$ cat src/rtl/program_loader_if.sv
// ---------------------------------------------------------------------------
// program_loader_if : start/stream/memory-write bundle for program_loader
// Rev 1.0
// ---------------------------------------------------------------------------
`default_nettype none

interface program_loader_if #(
  parameter int ADDR_W = 4,
  parameter int DATA_W = 4
);
  logic                start;
  logic [ADDR_W:0]     len;
  logic                in_valid;
  logic [2*DATA_W-1:0] in_data;
  logic                in_ready;
  logic                mem_we;
  logic [ADDR_W-1:0]   mem_addr;
  logic [DATA_W-1:0]   mem_function;
  logic [DATA_W-1:0]   mem_value;
  logic                cpu_hold;
  logic                busy;
  logic                done;
  logic                err;

  modport master (
    output start, len, in_valid, in_data,
    input  in_ready, mem_we, mem_addr, mem_function, mem_value,
    input  cpu_hold, busy, done, err
  );

  modport slave (
    input  start, len, in_valid, in_data,
    output in_ready, mem_we, mem_addr, mem_function, mem_value,
    output cpu_hold, busy, done, err
  );
endinterface

`default_nettype wire

$ cat src/rtl/program_loader.sv
// ---------------------------------------------------------------------------
// program_loader : streams a {function,value} image into instruction memory,
// verifies an XOR checksum and releases the CPU hold only on a good load.
// Rev 1.0
// ---------------------------------------------------------------------------
`default_nettype none

module program_loader #(
  parameter int ADDR_W  = 4,
  parameter int DATA_W  = 4,
  parameter int DEPTH   = 16,
  parameter int TIMEOUT = 0
) (
  input wire               clk,
  input wire               rst_n,
  program_loader_if.slave  bus
);

  localparam int TW = (TIMEOUT > 1) ? $clog2(TIMEOUT) : 1;
  localparam logic [TW-1:0]   c_tlast = TW'(TIMEOUT - 1);
  localparam logic [ADDR_W:0] c_depth = (ADDR_W + 1)'(DEPTH);

  typedef enum logic [1:0] {
    S_IDLE  = 2'd0,
    S_LOAD  = 2'd1,
    S_CHECK = 2'd2,
    S_DONE  = 2'd3
  } state_t;

  state_t              r_state;
  state_t              w_state_nx;
  logic [ADDR_W:0]     r_n;
  logic [ADDR_W:0]     r_count;
  logic [2*DATA_W-1:0] r_csum;
  logic [TW-1:0]       r_tcnt;
  logic                r_err;
  logic                r_hold;
  logic                r_ready;
  logic                r_busy;
  logic                r_done;
  logic                r_we;
  logic [ADDR_W-1:0]   r_addr;
  logic [DATA_W-1:0]   r_fn;
  logic [DATA_W-1:0]   r_val;

  logic [ADDR_W:0]     w_n;
  logic                w_start;
  logic                w_beat;
  logic                w_last;
  logic                w_active;
  logic                w_timeout;

  always_comb begin
    w_n       = (bus.len > c_depth) ? c_depth : bus.len;
    w_start   = (r_state == S_IDLE) && bus.start;
    w_beat    = bus.in_valid && r_ready;
    w_last    = (r_count == r_n - 1'b1);
    w_active  = (r_state == S_LOAD) || (r_state == S_CHECK);
    // Counter only runs while waiting; a beat on the deadline cycle wins.
    w_timeout = (TIMEOUT > 0) && w_active && !w_beat && (r_tcnt == c_tlast);
  end

  always_comb begin
    w_state_nx = r_state;
    case (r_state)
      S_IDLE:  if (w_start) w_state_nx = (w_n == '0) ? S_CHECK : S_LOAD;
      S_LOAD: begin
        if (w_beat && w_last) w_state_nx = S_CHECK;
        else if (w_timeout)   w_state_nx = S_DONE;
      end
      S_CHECK: if (w_beat || w_timeout) w_state_nx = S_DONE;
      S_DONE:  w_state_nx = S_IDLE;
      default: w_state_nx = S_IDLE;
    endcase
  end

  always_ff @(posedge clk or negedge rst_n) begin
    if (!rst_n) r_state <= S_IDLE;
    else        r_state <= w_state_nx;
  end

  // Handshake/status flags are derived from the next state so they stay registered.
  always_ff @(posedge clk or negedge rst_n) begin
    if (!rst_n) begin
      r_ready <= 1'b0;
      r_busy  <= 1'b0;
      r_done  <= 1'b0;
    end else begin
      r_ready <= (w_state_nx == S_LOAD) || (w_state_nx == S_CHECK);
      r_busy  <= (w_state_nx != S_IDLE);
      r_done  <= (w_state_nx == S_DONE);
    end
  end

  always_ff @(posedge clk or negedge rst_n) begin
    if (!rst_n) begin
      r_n     <= '0;
      r_count <= '0;
      r_csum  <= '0;
      r_tcnt  <= '0;
      r_err   <= 1'b0;
      r_hold  <= 1'b1;
      r_we    <= 1'b0;
      r_addr  <= '0;
      r_fn    <= '0;
      r_val   <= '0;
    end else begin
      r_we <= 1'b0;
      if (w_start) begin
        r_n     <= w_n;
        r_count <= '0;
        r_csum  <= '0;
        r_tcnt  <= '0;
        r_err   <= 1'b0;
        r_hold  <= 1'b1;
      end
      if (w_active && TIMEOUT > 0) begin
        if (w_beat) r_tcnt <= '0;
        else        r_tcnt <= r_tcnt + 1'b1;
      end
      if (w_timeout) r_err <= 1'b1;
      if (r_state == S_LOAD && w_beat) begin
        r_we    <= 1'b1;
        r_addr  <= r_count[ADDR_W-1:0];
        r_fn    <= bus.in_data[2*DATA_W-1:DATA_W];
        r_val   <= bus.in_data[DATA_W-1:0];
        r_csum  <= r_csum ^ bus.in_data;
        r_count <= r_count + 1'b1;
      end
      if (r_state == S_CHECK && w_beat && (bus.in_data != r_csum)) r_err <= 1'b1;
      if (r_state == S_DONE) r_hold <= r_err;
    end
  end

  assign bus.in_ready     = r_ready;
  assign bus.mem_we       = r_we;
  assign bus.mem_addr     = r_addr;
  assign bus.mem_function = r_fn;
  assign bus.mem_value    = r_val;
  assign bus.cpu_hold     = r_hold;
  assign bus.busy         = r_busy;
  assign bus.done         = r_done;
  assign bus.err          = r_err;

endmodule

`default_nettype wire
$ cat src/flat_wrapper.sv
// flat-port wrapper written by rule: the top's interface ports become plain ports
module program_loader_flat 
#(
  parameter int ADDR_W  = 4,
  parameter int DATA_W  = 4,
  parameter int DEPTH   = 16,
  parameter int TIMEOUT = 0
)
  (clk, rst_n, bus_start, bus_len, bus_in_valid, bus_in_data, bus_in_ready, bus_mem_we, bus_mem_addr, bus_mem_function, bus_mem_value, bus_cpu_hold, bus_busy, bus_done, bus_err);
  program_loader_if #(.ADDR_W(ADDR_W), .DATA_W(DATA_W)) bus_i ();
  input wire clk;
  input wire rst_n;
  input wire logic [$bits(bus_i.start)-1:0] bus_start;
  input wire logic [$bits(bus_i.len)-1:0] bus_len;
  input wire logic [$bits(bus_i.in_valid)-1:0] bus_in_valid;
  input wire logic [$bits(bus_i.in_data)-1:0] bus_in_data;
  output wire logic [$bits(bus_i.in_ready)-1:0] bus_in_ready;
  output wire logic [$bits(bus_i.mem_we)-1:0] bus_mem_we;
  output wire logic [$bits(bus_i.mem_addr)-1:0] bus_mem_addr;
  output wire logic [$bits(bus_i.mem_function)-1:0] bus_mem_function;
  output wire logic [$bits(bus_i.mem_value)-1:0] bus_mem_value;
  output wire logic [$bits(bus_i.cpu_hold)-1:0] bus_cpu_hold;
  output wire logic [$bits(bus_i.busy)-1:0] bus_busy;
  output wire logic [$bits(bus_i.done)-1:0] bus_done;
  output wire logic [$bits(bus_i.err)-1:0] bus_err;
  assign bus_i.start = bus_start;
  assign bus_i.len = bus_len;
  assign bus_i.in_valid = bus_in_valid;
  assign bus_i.in_data = bus_in_data;
  assign bus_in_ready = bus_i.in_ready;
  assign bus_mem_we = bus_i.mem_we;
  assign bus_mem_addr = bus_i.mem_addr;
  assign bus_mem_function = bus_i.mem_function;
  assign bus_mem_value = bus_i.mem_value;
  assign bus_cpu_hold = bus_i.cpu_hold;
  assign bus_busy = bus_i.busy;
  assign bus_done = bus_i.done;
  assign bus_err = bus_i.err;
  program_loader #(.ADDR_W(ADDR_W), .DATA_W(DATA_W), .DEPTH(DEPTH), .TIMEOUT(TIMEOUT)) u_core (.clk(clk), .rst_n(rst_n), .bus(bus_i));
endmodule
$ cat config.mk
export PLATFORM = ihp-sg13g2
export DESIGN_NAME = program_loader_flat
export DESIGN_NICKNAME = d
export VERILOG_FILES = /design/src/rtl/program_loader_if.sv /design/src/rtl/program_loader.sv /design/src/flat_wrapper.sv
export SDC_FILE = /design/constraint.sdc
export NUM_CORES = 1
export LEC_CHECK = 0
export ABC_CLOCK_PERIOD_IN_PS = 900
export BUFFER_PORTS_ARGS = -buffer_cell sg13g2_buf_4
export CORE_MARGIN = 17
export CORE_UTILIZATION = 50
export CTS_CLUSTER_SIZE = 6
export DETAILED_ROUTE_END_ITERATION = 10
export GPL_TIMING_DRIVEN = 0
export PLACE_DENSITY = 0.77
export RECOVER_POWER = 100
export SLEW_MARGIN = 15
export SYNTH_ARGS = -nofsm -noshare
export SYNTH_HDL_FRONTEND = slang
export SYNTH_SLANG_ARGS = --single-unit
$ cat constraint.sdc
create_clock -name clk -period 0.9 [get_ports clk]
set_input_delay 0 -clock clk [delete_from_list [all_inputs] [get_ports clk]]
set_output_delay 0 -clock clk [all_outputs]
set_load 0.005 [all_outputs]
==> results.toml, run 1 <==
[final_layout]
syn_to_final_growth_pct = 51.1
drive_above_1_share = 0.264
diodes = 0
design_area_sq_um = 5030
fill_cells = 232
fin_cells = 307
final_nets = 319
final_util = 0.781

[route]
drt_first_pass_iters = 4
post_drt_wl_per_cell_um = 24.8
vias_per_cell = 6.00
drt-total-wl_mm = 7.62
ant_nets = 0
drcViolationCount = 0
num_vias = 1842
dr.first_iter.drc_count = 112

[power_and_ir_drop]
p_leak_nw = 139
combinationalPowerShare = 0.395
clock_power_share = 0.113
intPower_mw = 5.43
swShare = 0.268
power_density_nw_per_um2 = 1470
p_total_mw = 7.41
power_switching_mw = 1.98
ir_worst_vdd_uv = 6610
pwr-share-seq = 0.491

[placement]
gp_congestion = 0.472
port_buffers = 34
placed_area_sq_um = 3910
place_ws_ns = -0.265
post-place-cells = 240
post-dp-hpwl_mm = 4.50

[cts]
cts_tree = "done"
htreeDepth = 3
clock_latency_ns = 0.23
cts.sinks = 38
clkTransAtPathRegs_ns = 0.05
cts_buffer_depth = 2
cts_made_buffers = 9
root_buffer = "buf_4"

[sta]
period_minus_slack_ns = 1.04
setup_viol = 28
rsz0062_at_grt = "true"
setup_tns_ns = -1.70
slew_viol_final = 0
worstMarginPinSlew_ns = 0.235
skew_ns = 0.00936
slew_headroom = 0.906
post-route-period-util = 1.16
fanout_violations = 0
holdWs_ns = 0.0141
fin_ws_ns = -0.142
finalHoldViolCount = 0
max_freq_ghz = 0.959

[setup_path]
slowest_stage = "dfrbpq_2"
crit_path_frequent_cell = "a21o_1"
worstPathMaxFanout = 4
worstPathCellList = "nand2b_1, or2_2, and2_2, buf_2, a21o_1, a21o_1"
cp_slowest_stage_delay_ns = 0.19
start_kind = "flop"
crit_type = "reg -> reg"
required_ns = 1.02
crit_arrival_ns = 1.16
rrSetupSlack_ns = -0.14
endpoint_kind = "flop"

[hold_path]
min-delay-path-class = "in -> reg"

[synthesis]
netlist_top_cells_count = "38 x dfrbpq_1, 32 x o21ai_1, 19 x nand2_1, 17 x a21oi_1, 13 x inv_1"
synth.largest_area_cell = "dfrbpq_1"
syn_area_sq_um = 3330
synth_cells = 194
ys_types = 27
syn_nets = 211
ys_seq_elements = 38
synth_ff_type = "dfrbpq_1"
synth.most_common_cell = "dfrbpq_1"
synthTopCellsByArea = "dfrbpq_1 56%, o21ai_1 8.7%, a21oi_1 4.6%"
synth.avg_cell_area_sq_um = 17.2
synth_top_area_frac = 0.559
yosys_warnings = 1
ys_seq_area_frac = 0.559

[outcome]
status = "finished, violations left"
violations = "setup timing"

[floorplan]
floorplan.core_area_sq_um = 6440
ioPinCount = 35
die_y_um = 116
tap_cells = 0
rows = 21
die_x_um = 116
start_util = 0.517
dieArea_sq_um = 13400

[global_routing]
grt_pass1_vias = 1684
grt_use_total = 0.0733
grt_max_degree = 9
overflow = 0
grt_pass1_wl_mm = 10.9
antenna_found_initial = 0

[flow_run]
cap_violations = 0
## power groups by stage
stage | sequential (mW) | clock, mW | combinational (mW)
3_3_place_gp | 3.65 | 0 | 1.74
2_1_floorplan | 3.58 | 0 | 1.10
6_report | 3.64 | 0.841 | 2.93
4_1_cts | 3.64 | 0.850 | 2.37
5_1_grt | 3.71 | 0.924 | 3.16
3_5_place_dp | 3.68 | 0 | 1.84
## cell usage in the layout, fill, tap and decap left out, types with 9 or more instances in the layout
master and instances:
buf_1 40, xor2_1 9, dlygate4sd3_1 17, buf_4 25
dlygate4sd2_1 19, dfrbpq_2 11, nor2_1 10, a21oi_1 11
inv_1 15, buf_8 10, nand2_1 10, o21ai_1 32
nand2_2 10, dfrbpq_1 27
## critical path, delay by kind of cell (launching register included)
kind	cells	cell delay (ns)
simple gates	3	0.41
compound gates	2	0.24
buf+inv	1	0.10
flops	1	0.19
## repair_timing
action	4_1_cts	5_1_grt
gates resized for setup	31	40
hold buffers	17	0
setup endpoints to repair	30	31
pin swaps	19	17
hold endpoints to repair	23	0
gates cloned	0	0
setup buffers	24	14
## flip-flops by register name, summed over array words and instances, names as in the netlist
| signal | cells |
|---|---|
| u_core.bus.busy | 1 |
| u_core.bus.cpu_hold | 1 |
| u_core.bus.done | 1 |
| u_core.bus.err | 1 |
| u_core.bus.in_ready | 1 |
| u_core.bus.mem_addr | 4 |
| u_core.bus.mem_function | 4 |
| u_core.bus.mem_value | 4 |
| u_core.bus.mem_we | 1 |
| u_core.r_count | 5 |
| u_core.r_csum | 8 |
| u_core.r_n | 5 |
| u_core.r_state | 2 |
## logic make-up after synthesis
family | share of synthesized area
AO/OA/AOI/OAI | 0.161
XOR/XNOR | 0.0480
buffers and inverters | 0.0534
flip-flops | 0.559
multiplexers | 0.0163
AND/OR/NAND/NOR | 0.162
## cell type report
| class | instances | area, sq um | area share |
|---|---|---|---|
| Multi-Input combinational cell | 134 | 1400 | 0.277 |
| Timing Repair Buffer | 100 | 1400 | 0.279 |
| Clock buffer | 14 | 167 | 0.0332 |
| Buffer | 5 | 88.9 | 0.0177 |
| Inverter | 14 | 81.6 | 0.0162 |
| Clock inverter | 2 | 10.9 | 0.00216 |
| Sequential cell | 38 | 1880 | 0.374 |
## worst paths after layout
kind	from	to	depth (start not counted)
max	u_core.r_state[1]	u_core.r_count[4]	6
min	bus_len[4]	u_core.r_n[3]	3
max reg2reg	u_core.r_state[1]	u_core.r_count[4]	6
min reg2reg	u_core.bus.mem_addr[0]	u_core.bus.mem_addr[0]	2
max in group asynchronous	rst_n	u_core.bus.mem_value[0]	4
min in group asynchronous	rst_n	u_core.r_n[2]	2
## layer usage
layer,track usage,vias up,wire length [um]
Metal5,0,-,0
Metal4,0,0,496
Metal3,0.106,99,2960
Metal2,0.200,830,4160
Metal1,-,913,-
Note: power is estimated with default switching activity, not from simulation.
==> run 2, diff against run 1 <==
- ABC_CLOCK_PERIOD_IN_PS: 900 -> 1200
- CORE_ASPECT_RATIO: unset -> 0.8
- CORE_UTILIZATION: 50 -> 40
- PLACE_DENSITY: 0.77 -> unset
- clock period: 0.9 -> 1.2 ns (I/O delays scaled with it)
==> run 2 against run 1 <==
Compared with the run above: the flow now finishes without violations; design area decreased by 13%; sequential share of layout area rose by 5.3 points; combinational power fell by 53%; clock-buffer cell count fell by 5; via count is 17% lower; critical path type is now in -> reg; critical endpoint is now u_core.r_csum[6]; largest cell class unchanged; largest power group unchanged.
==> results.toml, run 2 (same netlist as run 1, synthesis figures left out) <==
[sta]
rsz0062_at_grt = "false"
post-route-period-util = 0.917
skew_ns = 0.00313
period_minus_slack_ns = 1.10
finalHoldViolCount = 0
max_freq_ghz = 0.909
slew_viol_final = 0
setup_viol = 0
setup_tns_ns = 0
holdWs_ns = 0.163
fanout_violations = 0
slew_headroom = 0.908
worstMarginPinSlew_ns = 0.230

[setup_path]
start_kind = "input port"
crit_type = "in -> reg"
worstPathCellList = "dlygate4sd3_1, buf_4, nand2_2, or2_1, buf_4, inv_2, buf_1, buf_2, a21oi_1, a21oi_1"
worstPathMaxFanout = 8
slowest_stage = "dlygate4sd3_1"
crit_family = "buffers and inverters"
cp_slowest_stage_delay_ns = 0.35
required_ns = 1.30
worst-path-buf-inv = 6
crit_arrival_ns = 1.20
endpoint_kind = "flop"

[route]
dr_wl_metal3_mm = 2.70
post_drt_wl_per_cell_um = 22.4
drcViolationCount = 0
routed-wl-metal4_um = 79
dr.first_iter.drc_count = 57
drt_first_pass_iters = 4
drt-total-wl_mm = 6.06
wl_metal2_mm = 3.28
ant_nets = 0
highest_layer = "Metal4"
num_vias = 1523
vias_per_cell = 5.64

[floorplan]
ioPinCount = 35
floorplan.core_area_sq_um = 8040
dieArea_sq_um = 15700
tap_cells = 0
die_y_um = 116
die_x_um = 136
rows = 21
start_util = 0.414

[power_and_ir_drop]
ir_worst_vdd_uv = 11600
power_density_nw_per_um2 = 1070
p_leak_nw = 258
p_total_mw = 4.67

[final_layout]
regMostFlops = "u_core.r_csum"
diodes = 0
layout_commonest_cell = "dfrbpq_1"
multi_input_area_sq_um = 1290
fill_cells = 442
syn_to_final_growth_pct = 31.2
reg.largest.list = "u_core.r_csum (8), u_core.r_count (5), u_core.r_n (5)"
largest_reg_flops = 8
final_cell_mix = "35 x dfrbpq_1, 32 x o21ai_1, 28 x buf_4"
drive_above_1_share = 0.137
seq_area_sq_um = 1870
final_util = 0.543
final_nets = 287

[global_routing]
grt_pass1_vias = 1669
grt_max_degree = 9
overflow = 0
grt_use_total = 0.0557
antenna_found_initial = 0
grt_pass1_wl_mm = 9.81

[outcome]
status = "finished clean"

[placement]
gp_congestion = 0.485
post-dp-hpwl_mm = 4.39
port_buffers = 34

[cts]
cts_made_buffers = 9
clock_latency_ns = 0.22
clkTransAtPathRegs_ns = 0.04
root_buffer = "buf_4"
cts_tree = "done"
cts_buffer_depth = 2
cts.sinks = 38
htreeDepth = 3

[flow_run]
cap_violations = 0

[hold_path]
min-delay-path-class = "in -> async"
[run 2: cell type report]
class	instances	area share
multi-input combinational	134	0.295
timing repair buffer	65	0.206
clock buffer	9	0.0299
buffer	8	0.0208
sequential	38	0.428
clock inverter	2	0.00249
inverter	14	0.0179
[run 2: where the power goes]
group,internal (mW),switching (mW)
clock,0.279,0.280
sequential,2.45,0.261
combinational,0.754,0.641
total,3.48,1.18
[run 2: worst reg2reg max path: stages (launching register included)]
cell and delay [ns]:
dfrbpq_2 0.20, nand2b_1 0.10, or2_1 0.11, buf_4 0.08, inv_2 0.05, buf_1 0.11, buf_2 0.15, a21oi_1 0.09
a21oi_1 0.07
[run 2: layer usage]
metal	track usage	up-vias
Metal4	0	0
Metal3	0.0931	13
Metal2	0.133	676
Metal1	-	834
Metal5	0	-
[run 2: repair_timing]
action                                  4_1_cts  5_1_grt
setup buffers                                 0        0
gates resized for setup                       1        9
endpoints found under the setup margin        1       16
endpoints found under the hold margin        24        0
gates cloned                                  0        0
hold buffers                                 19        0
pin swaps                                     0        3
[run 2: path summary, 6_finish.rpt]
path / startpoint / slack, ns / cells after the start / end
worst max-delay path: bus_in_valid / 0.1 / 10 / u_core.r_csum[6]
worst min-delay path: rst_n / 0.16 / 2 / u_core.r_state[1]
worst max register to register: u_core.r_state[1] / 0.11 / 8 / u_core.r_csum[6]
worst min register to register: u_core.bus.mem_function[1] / 0.28 / 2 / u_core.bus.mem_function[1]
max in group asynchronous: rst_n / 0.69 / 3 / u_core.bus.mem_addr[1]
min in group clk: u_core.bus.mem_function[1] / 0.28 / 2 / u_core.bus.mem_function[1]
[run 2: metrics by stage]
stage / std cells / setup WS [ns] / cell area, sq um
after floorplan: 194 / 0.260 / 3330
after global placement: 228 / 0.108 / 3820
after detailed placement: 240 / 0.0175 / 3910
after CTS: 270 / 0.00613 / 4360
after global routing: 270 / 0.0111 / 4370
final: 270 / 0.0997 / 4370
